File: config.mk
export PLATFORM = ihp-sg13g2
export DESIGN_NAME = seg7_scan_driver
export DESIGN_NICKNAME = d
export VERILOG_FILES = /design/src/rtl/seg7_scan_driver.sv
export SDC_FILE = /design/constraint.sdc
export NUM_CORES = 1
export LEC_CHECK = 0
export ABC_AREA = 1
export BUFFER_PORTS_ARGS = -buffer_cell sg13g2_buf_4
export CORE_ASPECT_RATIO = 1.2
export CORE_MARGIN = 17
export CORE_UTILIZATION = 40
export DETAILED_ROUTE_END_ITERATION = 12
export GPL_ROUTABILITY_DRIVEN = 1
export GPL_TIMING_DRIVEN = 0
export HOLD_SLACK_MARGIN = 0.1
export SLEW_MARGIN = 15
export SYNTH_ARGS = -nofsm -noshare
export SYNTH_HDL_FRONTEND = slang
export SYNTH_SLANG_ARGS = --single-unit
File: constraint.sdc
create_clock -name CLK -period 1.2 [get_ports CLK]
set_input_delay 0 -clock CLK [delete_from_list [all_inputs] [get_ports CLK]]
set_output_delay 0 -clock CLK [all_outputs]
set_load 0.005 [all_outputs]
File: src/rtl/seg7_scan_driver.sv
// rtl/seg7_scan_driver.sv - multiplexed seven-segment scan driver with frame capture; optional SEG7_LZB_EN leading-zero blanking
module seg7_scan_driver #(
  parameter int NUM_DIGITS  = 4,
  parameter int SCAN_DIV    = 1000,
  parameter int BLANK_CYC   = 2,
  parameter bit SEG_ACT_LOW = 1'b1,
  parameter bit COM_ACT_LOW = 1'b1
) (
  input  logic                    CLK,
  input  logic                    RST,
  input  logic [4*NUM_DIGITS-1:0] DIGITS,
  input  logic [NUM_DIGITS-1:0]   DP_IN,
  output logic [6:0]              SEG,
  output logic                    DP,
  output logic [NUM_DIGITS-1:0]   COM
);

  localparam int PW = (SCAN_DIV > 1) ? $clog2(SCAN_DIV) : 1;
  localparam int IW = (NUM_DIGITS > 1) ? $clog2(NUM_DIGITS) : 1;
  localparam logic [6:0]            SEG_OFF = SEG_ACT_LOW ? 7'h7F : 7'h00;
  localparam logic                  DP_OFF  = SEG_ACT_LOW;
  localparam logic [NUM_DIGITS-1:0] COM_OFF = COM_ACT_LOW ? '1 : '0;

  logic [PW-1:0]           p;
  logic [IW-1:0]           idx;
  logic [4*NUM_DIGITS-1:0] frame_digits;
  logic [NUM_DIGITS-1:0]   frame_dp;
  logic                    load_pend;

  logic                  tick;
  logic                  last_digit;
  logic                  frame_load;
  logic                  slot_active;
  logic [3:0]            cur_digit;
  logic                  cur_dp;
  logic                  cur_blank;
  logic [NUM_DIGITS-1:0] com_sel;
  logic [6:0]            seg_lit;

  // Slot timing: end of slot, end of frame, and whether the anti-ghost gap is over
  always_comb begin
    tick        = (p == PW'(SCAN_DIV - 1));
    last_digit  = (idx == IW'(NUM_DIGITS - 1));
    frame_load  = load_pend || (tick && last_digit);
    slot_active = (int'(p) >= BLANK_CYC);
  end

  // Pick the frame nibble, DP request and one-hot select for the current slot
  always_comb begin
    cur_digit = 4'd0;
    cur_dp    = 1'b0;
    com_sel   = '0;
    for (int k = 0; k < NUM_DIGITS; k++) begin
      if (idx == IW'(k)) begin
        cur_digit  = frame_digits[4*k +: 4];
        cur_dp     = frame_dp[k];
        com_sel[k] = 1'b1;
      end
    end
  end

`ifdef SEG7_LZB_EN
  logic [NUM_DIGITS-1:0] blank_vec;

  // A digit is blank when it and every digit above it are zero; digit 0 always shows
  always_comb begin
    logic upper_zero;
    upper_zero = 1'b1;
    blank_vec  = '0;
    for (int k = NUM_DIGITS - 1; k >= 1; k--) begin
      upper_zero   = upper_zero && (frame_digits[4*k +: 4] == 4'd0);
      blank_vec[k] = upper_zero;
    end
  end

  // Blank flag of the digit currently being scanned
  always_comb begin
    cur_blank = 1'b0;
    for (int k = 0; k < NUM_DIGITS; k++) begin
      if (idx == IW'(k)) cur_blank = blank_vec[k];
    end
  end
`else
  assign cur_blank = 1'b0;
`endif

  // BCD to segments {g,f,e,d,c,b,a}, active-high here; non-BCD codes show a dash
  always_comb begin
    case (cur_digit)
      4'd0:    seg_lit = 7'h3F;
      4'd1:    seg_lit = 7'h06;
      4'd2:    seg_lit = 7'h5B;
      4'd3:    seg_lit = 7'h4F;
      4'd4:    seg_lit = 7'h66;
      4'd5:    seg_lit = 7'h6D;
      4'd6:    seg_lit = 7'h7D;
      4'd7:    seg_lit = 7'h07;
      4'd8:    seg_lit = 7'h7F;
      4'd9:    seg_lit = 7'h6F;
      default: seg_lit = 7'h40;
    endcase
    if (cur_blank) seg_lit = 7'h00;
  end

  // Scan counters, tear-free frame capture and registered pin drive
  always_ff @(posedge CLK) begin
    if (RST) begin
      p            <= '0;
      idx          <= '0;
      frame_digits <= '0;
      frame_dp     <= '0;
      load_pend    <= 1'b1;
      SEG          <= SEG_OFF;
      DP           <= DP_OFF;
      COM          <= COM_OFF;
    end else begin
      p <= tick ? '0 : p + 1'b1;
      if (tick) idx <= last_digit ? '0 : idx + 1'b1;
      if (frame_load) begin
        frame_digits <= DIGITS;
        frame_dp     <= DP_IN;
        load_pend    <= 1'b0;
      end
      SEG <= SEG_ACT_LOW ? ~seg_lit : seg_lit;
      DP  <= SEG_ACT_LOW ? ~cur_dp : cur_dp;
      if (slot_active) COM <= COM_ACT_LOW ? ~com_sel : com_sel;
      else             COM <= COM_OFF;
    end
  end

endmodule

# Word level (Yosys, flattened, before mapping)
# Memory sizes are Yosys's and may differ from the RTL's.
# Index checks and enable logic that the tools add are counted.
dict set report totals {
  regBits 45
  mem_bits_ro 112
  input_bits 22
  output_inout_bits 12
  wordCells 38
  memories 1
}
# name depth word_bits rd rd_clocked_by_memory_dff wr line_no
set mem_list {}
lappend mem_list {{(name not given)} 16 7 1 0 0 89} ;# case (cur_digit)
dict set report op_classes {
  n_addsub 2
  magnitude_cmp 1
  n_eq_ne 4
  n_mux 13
  n_bitwise 4
  reduce_logical 5
}
# cell count
set op_table {}
lappend op_table {{2-to-1 mux 4 bit} 4}
lappend op_table {{adder 10 x 1 -> 10 bit, second input constant} 1}
lappend op_table {{equality test 10 bit, second input constant} 1}
lappend op_table {{>= comparator 10 x 2 -> 1 bit, second input constant} 1}
lappend op_table {{2-to-1 mux 1 bit} 8}
lappend op_table {{inverter 7 bit} 1}
lappend op_table {{equality test 2 bit, second input constant} 2}
lappend op_table {{inverter 4 bit} 1}
lappend op_table {{OR reduction 2 bit} 2}
lappend op_table {{adder 2 x 1 -> 2 bit, second input constant} 1}
lappend op_table {{equality test 2 x 1 -> 1 bit, second input constant} 1}
lappend op_table {{logical NOT 2 bit} 1}
lappend op_table {{2-to-1 mux 2 bit} 1}
lappend op_table {{inverter 1 bit} 2}
lappend op_table {{logical AND 1 bit} 1}
lappend op_table {{logical OR 1 bit} 1}

# Depth between registers and ports, before layout
# Gate-level depths: netlist of run 1.
# An unclocked memory read counts as a cell.
dict set report depth {
  depth_word 7
  depth_mapped 10
  depth_no_buf 9
}

# Worst setup path before layout of run 1
# OpenSTA, ideal clock, no wires.
dict set report synth_timing {
  path_type {register -> register}
  start {register p[1]}
  end {register frame_digits[7]}
  setup_ns 0.119
  t_arrival_ns 0.838
  t_required_ns 1.081
  setup_slack_ns 0.243
  path_stages_with_launch 11
  n_path_buf 2
  period_less_slack_ns 0.957
  path_cell_list {dfrbpq_1 nand2_2 nor2b_2 inv_2 nor2_2 nand3_1 buf_4 buf_8 nand3_1 nand2_1 nor2_2}
}
dict set report synth_via {
  elab_chain_cells 3
}
# element line_no
set synth_lines {}
lappend synth_lines {{from (decl)} 24} ;# logic [PW-1:0] p;
lappend synth_lines {{from (signal assigned)} 117} ;# p <= tick ? '0 : p + 1'b1;
lappend synth_lines {{equality test 10 bit} 42} ;# tick = (p == PW'(SCAN_DIV - 1));
lappend synth_lines {{logical AND 1 bit} 44} ;# frame_load = load_pend || (tick && last_digit);
lappend synth_lines {{logical OR 1 bit} 44}
lappend synth_lines {{to (signal assigned)} 110} ;# frame_digits <= '0;
lappend synth_lines {{to (signal assigned)} 120} ;# frame_digits <= DIGITS;
lappend synth_lines {{to (decl)} 26} ;# logic [4*NUM_DIGITS-1:0] frame_digits;
# Every way passes these cells.
# A chain may end at the register's enable or synchronous reset.

# Worst setup path after layout of run 1
dict set report layout_timing {
  start {register p[5]}
  end {register COM[3]}
}
dict set report layout_via {
  elab_chain_cells 3
}
# element line_no
set layout_lines {}
lappend layout_lines {{>= comparator 10 x 2 -> 1 bit} 45} ;# slot_active = (int'(p) >= BLANK_CYC);
lappend layout_lines {{inverter 1 bit (no source line)} --}
lappend layout_lines {{OR reduction 2 bit (no source line)} --}
lappend layout_lines {{to (signal assigned)} 126} ;# if (slot_active) COM <= COM_ACT_LOW ? ~com_sel : com_sel;
lappend layout_lines {{to (decl)} 15} ;# output logic [NUM_DIGITS-1:0] COM
# Every way passes these cells.

==> results of run 1 <==
-- placed cells by master (no fill, tap or decap), types with 4 or more instances in the layout --
cell type	n
a21oi_1	20
a21oi_2	7
buf_1	28
buf_2	5
buf_4	47
buf_8	4
dfrbpq_1	41
dfrbpq_2	4
dlygate4sd3_1	21
inv_1	39
nand2_1	57
nand3_1	30
nor2_1	37
nor2_2	13
nor3_1	8
o21ai_1	6
tiehi	45
-- layout make-up --
class	instances	area, µm²
inverter	39	221
tie	45	327
clock buffer	9	131
multi-input combinational	194	1680
sequential	45	2210
buffer	13	181
timing repair buffer	85	1150
clock inverter	3	16.3
fill	593	4390
-- layer usage --
metal / routed length, µm / vias to the layer above
Metal5: 0 / -
Metal4: 220 / 0
Metal3: 3250 / 35
Metal2: 4650 / 932
Metal1: - / 1192
-- power by group through the flow --
stage               Combinational, W  Sequential, W  Clock, W
floorplan                   0.000138        0.00211         0
global placement            0.000237        0.00212         0
detailed placement          0.000247        0.00212         0
CTS                         0.000291        0.00210  0.000641
global route                0.000328        0.00210  0.000702
finish                      0.000293        0.00210  0.000616
-- synth_stat cells (all sizes together) --
library cell	count	area, µm²
nor2	50	403
nand4	1	10.9
xnor2	1	14.5
a21oi	27	283
inv	39	218
buf	13	181
o21ai	6	54.4
nor2b	3	30.8
nand2b	3	27.2
a22oi	2	21.7
nand2	60	446
tiehi	1	7.26
nor3	9	88.9
a21o	1	12.7
nand3	30	272
nor4	1	10.9
dfrbpq	45	2200
-- through the flow --
step | setup TNS (ps) | std cells | cell area, µm²
detailed placement | -348 | 380 | 5170
floorplan | 0 | 336 | 4610
CTS | 0 | 413 | 5670
global route | -443 | 433 | 5920
finish | 0 | 433 | 5920
global placement | 0 | 369 | 5090
-- kinds of logic after synthesis --
logic type / Yosys count
simple gates: 157
other cells: 1
xor+xnor: 1
buf+inv: 52
compound gates: 36
flops: 45
-- worst max-delay path by stage --
| stage | end | slack (ps) |
|---|---|---|
| 3_5_place_dp | frame_digits[1] | -40 |
| 6_report | COM[3] | 30 |
| 4_1_cts | frame_digits[1] | 2 |
| 3_3_place_gp | frame_dp[0] | 110 |
| 5_1_grt | COM[1] | -80 |
| 2_1_floorplan | frame_digits[7] | 240 |
-- what timing repair did --
item,4_1_cts,5_1_grt
pin swaps,0,6
endpoints found under the setup margin,17,22
endpoints found under the hold margin,34,0
hold buffers,21,0
resized for setup,6,13
setup buffers,0,20
-- sequential cells by signal (all words and copies together), names as in the netlist --
signal        flops
load_pend         1
COM               4
DP                1
idx               2
frame_digits     16
SEG               7
frame_dp          4
p                10
-- worst max-delay path, cell delays in order, from the launching register on --
cell	delay (ps)
dfrbpq_2	200
buf_1	80
buf_1	70
buf_1	60
buf_1	60
buf_1	70
buf_1	70
buf_1	60
buf_1	60
nor3_1	100
a21oi_1	150
nand2_1	60
==> metrics.yaml, run 1 <==
worst_setup_path:
  end_kind: "flip-flop"
  r2r_start: "p[5]"
  reg2reg_to: "COM[3]"
  r2r_cells: 11
  reg2reg_slack_ps: 30
  crit_start: "p[5]"
  cp_data_required_time_ps: 1310
  crit_type: "reg2reg"
  cp.arrival_ps: 1280
  critPathLaunchType: "flip-flop"
  path_max_fanout: 4
power:
  ir_drop_mv: 3.77
  p_per_area_nw_per_um2: 508
  power_w: 0.00301
  power.leakage_nw: 305
  combPwrFrac_pct: 9.8
  swShare_pct: 16.3
  power.switching_w: 0.000490
  seqPwrFrac_pct: 69.8
  pwr-share-clk_pct: 20.5
  power.internal_w: 0.00252
timing:
  drv_fanout: 0
  hold_viol: 0
  fin_ws_ps: 29.8
  rsz0062_at_grt: "yes"
  finalCritPeriodShare_pct: 97.5
  timing.fmax_mhz: 855
  fin_crit_ps: 1170
  worstMarginPinSlew_ps: 237
  holdWs_ps: 269
  slew_headroom_pct: 90.6
  finalMaxSlewViolations: 0
  clock_skew_ps: 6.09
  setup_violations: 0
route:
  wl_mm: 8.12
  drc: 0
  wl_per_cell_um: 18.8
  ant_nets: 0
  via_count: 2159
  drt_pre_antenna_iters: 4
  drtIter0Drc: 98
  drt-vias-per-instance: 4.99
global_routing:
  busiest_layer: "Metal2"
  use_metal4_pct: 0
  grt_max_degree: 9
  grt.overflow.total: 0
  use_metal3_pct: 9.06
  metal2_usage_pct: 15.8
  grt_pass1_vias: 2153
  grtUsageTotal_pct: 6.04
  grt_pass1_wl_mm: 12.7
  grt_antenna_before_repair: 0
synthesis:
  synth_compound_area_share_pct: 8.67
  synth_comb_area_leader: "simple AND/OR/NAND/NOR gates"
  yosys.area_share.simple_pct: 30.1
  synth_area_um2: 4290
  syn_inst: 292
  yosysWarnings: 1
  avgSynthCellArea_um2: 14.7
  ys_seq_elements: 45
  synth-xor-area-share_pct: 0.339
  synth_cell_type_count: 26
  muxShareOfSynthArea_pct: 0
  ys_seq_area_share_pct: 51.4
cts:
  cts_tree: "done"
  ctsRootBufferMaster: "buf_4"
  h-tree-depth: 3
  clk_pin_slew_ps: 40
  clock_latency_ps: 230
  cts_buffer_depth: 2
  cts.sink_count: 45
  cts_buffers: 9
layout:
  drive_gt1_share_pct: 20.8
  area_delta_synth_final_pct: 38.0
  nets: 454
  final_core_util_pct: 57.4
  antenna_cells: 0
min_path:
  hp-start: "p[0]"
  min_path_cells: 1
  holdCritPathClass: "reg2reg"
  whs_endpoint: "p[0]"
floorplanning:
  die_w_um: 129
  initial_utilization_pct: 41.6
  boundaryPins: 34
  chipHeight_um: 147
  std_cell_rows: 29
  coreArea_um2: 10300
  tap_cells: 0
  die-area_um2: 18900
run:
  max-cap-violations: 0
placed_design:
  dpl.hpwl_mm: 5.89
  place.gp.congestion: 0.481
  port_buffers: 33
  pre_cts_slack_ps: -39.7
run_status:
  status: "finished clean"
Power figures use the tool's default switching activity.
==> run 2: changes to the inputs <==
--- a/config.mk
+++ b/config.mk
@@ -7,6 +7,8 @@
 export LEC_CHECK = 0
 export ABC_AREA = 1
 export BUFFER_PORTS_ARGS = -buffer_cell sg13g2_buf_4
+export CELL_PAD_IN_SITES_DETAIL_PLACEMENT = 1
+export CELL_PAD_IN_SITES_GLOBAL_PLACEMENT = 1
 export CORE_ASPECT_RATIO = 1.2
 export CORE_MARGIN = 17
 export CORE_UTILIZATION = 40
@@ -14,7 +16,9 @@
 export GPL_ROUTABILITY_DRIVEN = 1
 export GPL_TIMING_DRIVEN = 0
 export HOLD_SLACK_MARGIN = 0.1
+export PLACE_DENSITY_LB_ADDON = 0.1
 export SLEW_MARGIN = 15
 export SYNTH_ARGS = -nofsm -noshare
 export SYNTH_HDL_FRONTEND = slang
 export SYNTH_SLANG_ARGS = --single-unit
+export TNS_END_PERCENT = 100
==> run 2 against run 1 <==
Compared with the run above: sequential share of layout area grew 0.58 points; fmax is 6.0% higher; count of clock-buffer cells in the layout is the same; largest cell class unchanged.
==> metrics.yaml, run 2 (same netlist as run 1, synthesis figures left out) <==
route:
  ant_nets: 0
  drt_pre_antenna_iters: 4
  drtIter0Drc: 75
  via_count: 2053
  wl_per_cell_um: 20.0
  drc: 0
  drt-vias-per-instance: 4.86
  wl_mm: 8.44
worst_setup_path:
  critical_path.top_delay_family: "simple AND/OR/NAND/NOR gates"
  crit_type: "reg2reg"
  cp.depth: 7
  worstPathCellList: "nand2_2, nor2b_2, buf_1, nand3_1, nor3_2, nand3_1, a21oi_1"
  cp_common_cell: "nand3_1"
  critPathLaunchType: "flip-flop"
  r2r_cells: 7
  critPathSlowestCell: "nor3_2"
  worstPathBufferInverterCount: 1
  max_stage_delay_ps: 220
  end_kind: "flip-flop"
  path_max_fanout: 6
  cp_data_required_time_ps: 1310
  cp.arrival_ps: 1220
power:
  combPwrFrac_pct: 9.9
  p_per_area_nw_per_um2: 518
  power_w: 0.00302
  swShare_pct: 16.7
  power.switching_w: 0.000504
  power.internal_w: 0.00252
  power.leakage_nw: 271
  ir_drop_mv: 4.84
  seqPwrFrac_pct: 69.4
  pwr-share-clk_pct: 20.7
min_path:
  min_path_cells: 1
  holdCritPathClass: "reg2reg"
placed_design:
  port_buffers: 33
  pre_cts_slack_ps: -73.0
  place.gp.congestion: 0.462
  dpl.hpwl_mm: 6.39
  placed_cells: 380
cts:
  h-tree-depth: 3
  cts_buffers: 9
  clock_latency_ps: 230
  clk_pin_slew_ps: 50
  cts_buffer_depth: 2
  cts_tree: "done"
  ctsRootBufferMaster: "buf_4"
  cts.sink_count: 45
timing:
  fin_ws_ps: 96.1
  worstMarginPinSlew_ps: 225
  tns_ps: 0
  fin_crit_ps: 1100
  drv_fanout: 0
  setup_violations: 0
  timing.fmax_mhz: 906
  rsz0062_at_grt: "yes"
  holdWs_ps: 271
  clock_skew_ps: 6.96
  slew_headroom_pct: 91.0
  finalCritPeriodShare_pct: 92.0
  hold_viol: 0
  finalMaxSlewViolations: 0
run_status:
  status: "finished clean"
layout:
  mostFrequentLayoutCell: "nand2_1"
  nets: 443
  regMostFlops: "frame_digits"
  mostFrequentLayoutCells: "nand2_1 (55), buf_4 (46), tiehi (45)"
  final_cells: 422
  antenna_cells: 0
  area_delta_synth_final_pct: 36.1
  drive_gt1_share_pct: 22.7
  largestRegisters: "frame_digits (16), p (10), SEG (7)"
  n_fill_cell: 742
  final-seq-area_um2: 2210
  multi_input_comb_area_um2: 1700
  largest_reg_flops: 16
floorplanning:
  boundaryPins: 34
  chipHeight_um: 147
  std_cell_rows: 29
  die_w_um: 129
  coreArea_um2: 10300
  tap_cells: 0
  initial_utilization_pct: 41.6
  die-area_um2: 18900
run:
  max-cap-violations: 0
global_routing:
  grt.overflow.total: 0
  grt_pass1_wl_mm: 13.4
  grt_antenna_before_repair: 0
  grt_max_degree: 9
  grtUsageTotal_pct: 6.49
  grt_pass1_vias: 2201
-- run 2: cell types whose count changed in the layout (fill, tap and decap cells not counted), sizes merged --
cell	change
buf	-11
-- run 2: path summary, 6_finish.rpt --
path / from / to / slack (ps)
worst max-delay path: p[1] / p[8] / 100
worst min-delay path: p[0] / p[0] / 270
worst max register to register: p[1] / p[8] / 100
worst min register to register: p[0] / p[0] / 270
-- run 2: final cells by class --
cell class	count	share of cell area, %
sequential	45	37.9
multi-input combinational	194	29.2
timing repair buffer	74	17.8
tie	45	5.60
inverter	39	3.83
buffer	13	3.11
clock buffer	9	2.24
clock inverter	3	0.280
-- run 2: stage by stage --
stage | utilization, % | area, µm²
finish | 56.6 | 5830
detailed placement | 50.1 | 5170
global placement | 49.3 | 5090
CTS | 55.1 | 5680
global route | 56.6 | 5830
floorplan | - | 4610
-- run 2: power by group through the flow --
| stage | Sequential, W | Combinational (W) | Clock [W] |
|---|---|---|---|
| finish | 0.00210 | 0.000299 | 0.000625 |
| global route | 0.00210 | 0.000335 | 0.000712 |
| CTS | 0.00210 | 0.000296 | 0.000653 |
| detailed placement | 0.00212 | 0.000251 | 0 |
| global placement | 0.00212 | 0.000240 | 0 |
| floorplan | 0.00211 | 0.000138 | 0 |
-- run 2: layer usage --
metal | wire length, µm | share of wire (%) | vias up | track usage, %
Metal1 | - | - | 1174 | -
Metal2 | 5020 | 59 | 854 | 17.5
Metal3 | 3180 | 38 | 25 | 9.10
Metal4 | 237 | 2.8 | 0 | 0.194
Metal5 | 0 | 0 | - | 0
-- run 2: timing repair --
item / in CTS / in global routing
hold buffers: 21 / 0
setup buffers: 2 / 7
hold endpoints to repair: 34 / 0
gates resized for setup: 6 / 20
setup endpoints to repair: 19 / 28
pin swaps: 1 / 3
==> run 3: changes to the inputs <==
--- a/config.mk
+++ b/config.mk
@@ -7,16 +7,14 @@
 export LEC_CHECK = 0
 export ABC_AREA = 1
 export BUFFER_PORTS_ARGS = -buffer_cell sg13g2_buf_4
-export CELL_PAD_IN_SITES_DETAIL_PLACEMENT = 1
-export CELL_PAD_IN_SITES_GLOBAL_PLACEMENT = 1
 export CORE_ASPECT_RATIO = 1.2
 export CORE_MARGIN = 17
 export CORE_UTILIZATION = 40
 export DETAILED_ROUTE_END_ITERATION = 12
-export GPL_ROUTABILITY_DRIVEN = 1
+export GPL_ROUTABILITY_DRIVEN = 0
 export GPL_TIMING_DRIVEN = 0
 export HOLD_SLACK_MARGIN = 0.1
-export PLACE_DENSITY_LB_ADDON = 0.1
+export PLACE_DENSITY = 0.6
 export SLEW_MARGIN = 15
 export SYNTH_ARGS = -nofsm -noshare
 export SYNTH_HDL_FRONTEND = slang
==> run 3 against run 2 <==
Compared with the run above: clock power hardly changed; critical path depth is 3 higher; sequential share of layout area is 0.071 points lower; combinational power is 1% lower; non-clock buffer count is 3 lower; largest power group unchanged; final cell count is 0.71% lower; via count is 0.15% higher; highest routed layer unchanged; die area stayed put; total power is 0.22% lower.
==> metrics.yaml, run 3 (same netlist as run 1, synthesis figures left out) <==
floorplanning:
  boundaryPins: 34
  die_w_um: 129
  chipHeight_um: 147
  std_cell_rows: 29
  coreArea_um2: 10300
  tap_cells: 0
  die-area_um2: 18900
  initial_utilization_pct: 41.6
layout:
  final_core_util_pct: 56.7
  nets: 440
  drive_gt1_share_pct: 22.7
  mostFrequentLayoutCells: "nand2_1 (57), buf_4 (46), tiehi (45)"
  mostFrequentLayoutCell: "nand2_1"
  n_fill_cell: 597
  largestRegisters: "frame_digits (16), p (10), SEG (7)"
  area_delta_synth_final_pct: 36.3
  regMostFlops: "frame_digits"
  largest_reg_flops: 16
  antenna_cells: 0
route:
  dr_wl_metal3_mm: 3.07
  metal2Wirelength_mm: 4.57
  via_count: 2056
  wl_per_cell_um: 18.5
  drtIter0Drc: 107
  drt_pre_antenna_iters: 4
  drt-vias-per-instance: 4.91
  ant_nets: 0
  top_layer: "Metal4"
  dr_wl_metal4_um: 125
  drc: 0
  wl_mm: 7.76
worst_setup_path:
  crit_type: "reg2reg"
  cp.arrival_ps: 1240
  critPathLaunchType: "flip-flop"
  end_kind: "flip-flop"
  path_max_fanout: 8
  cp_data_required_time_ps: 1310
timing:
  worstMarginPinSlew_ps: 237
  clock_skew_ps: 7.28
  drv_fanout: 0
  hold_viol: 0
  finalMaxSlewViolations: 0
  rsz0062_at_grt: "yes"
  timing.fmax_mhz: 884
  slew_headroom_pct: 90.5
  finalCritPeriodShare_pct: 94.3
  setup_violations: 0
  fin_crit_ps: 1130
global_routing:
  grt_pass1_vias: 2175
  grt_max_degree: 9
  grt_antenna_before_repair: 0
  grt.overflow.total: 0
  grt_pass1_wl_mm: 12.7
  grtUsageTotal_pct: 6.08
power:
  power.leakage_nw: 312
  power_w: 0.00302
  combPwrFrac_pct: 9.8
  p_per_area_nw_per_um2: 516
  ir_drop_mv: 3.42
  seqPwrFrac_pct: 69.6
  pwr-share-clk_pct: 20.6
  power.switching_w: 0.000499
  swShare_pct: 16.5
  power.internal_w: 0.00252
run:
  max-cap-violations: 0
cts:
  h-tree-depth: 3
  cts.sink_count: 45
  clock_latency_ps: 230
  clk_pin_slew_ps: 50
  cts_buffer_depth: 2
  cts_tree: "done"
  ctsRootBufferMaster: "buf_4"
  cts_buffers: 9
placed_design:
  port_buffers: 33
  dpl.hpwl_mm: 5.73
run_status:
  status: "finished clean"
min_path:
  holdCritPathClass: "reg2reg"
[run 3: power groups by stage]
stage | registers [W] | clock network [W] | logic, W
after floorplan | 0.00211 | 0 | 0.000138
after global placement | 0.00212 | 0 | 0.000238
after detailed placement | 0.00212 | 0 | 0.000246
after CTS | 0.00210 | 0.000643 | 0.000290
after global routing | 0.00210 | 0.000698 | 0.000332
final | 0.00210 | 0.000623 | 0.000295
[run 3: final timing paths]
| check | start | end | slack (ps) | cells past startpoint |
|---|---|---|---|---|
| max | idx[1] | frame_digits[0] | 70 | 10 |
| min reg2reg | p[0] | p[0] | 280 | 1 |
| min | p[0] | p[0] | 280 | 1 |
| max reg2reg | idx[1] | frame_digits[0] | 70 | 10 |
[run 3: layer usage]
metal / track usage [%] / vias to the layer above
Metal1: - / 1161
Metal2: 16.4 / 872
Metal3: 8.71 / 23
Metal4: 0 / 0
Metal5: 0 / -
[run 3: worst max-delay path, cell delays in order, from the launching register on]
cell      delay, ps
dfrbpq_1        200
buf_8            90
nand2_2          70
inv_1           100
nand3_1         110
buf_4           110
buf_8            80
buf_2            80
nand3_1          40
nand2_1          70
nor2_2           60
[run 3: cell type report]
cell class | count | area, µm² | share of cell area, %
tie cells | 45 | 327 | 5.59
clock inverters | 3 | 16.3 | 0.279
clock buffers | 9 | 131 | 2.24
flip-flops and latches | 45 | 2210 | 37.9
plain buffers | 13 | 181 | 3.10
multi-input cells | 194 | 1700 | 29.1
inverters | 39 | 221 | 3.79
repair buffers | 71 | 1060 | 18.1
[run 3: metrics by stage]
stage	cell area, µm²	cells	setup TNS, ps	hold WS (ps)	setup slack (ps)
final	5840	419	0	281	68.9
after global routing	5840	419	-114	286	-41.1
after CTS	5670	414	0	289	9.19
after detailed placement	5170	380	-579	162	-57.3
after global placement	5090	369	0	161	123
after floorplan	4610	336	0	58.7	243
[run 3: timing repair]
action | 4_1_cts | 5_1_grt
gates resized for setup | 6 | 18
setup buffers | 1 | 5
hold endpoints to repair | 34 | 0
hold buffers | 21 | 0
pin swaps | 0 | 4
endpoints found under the setup margin | 17 | 20
gates cloned | 0 | 0
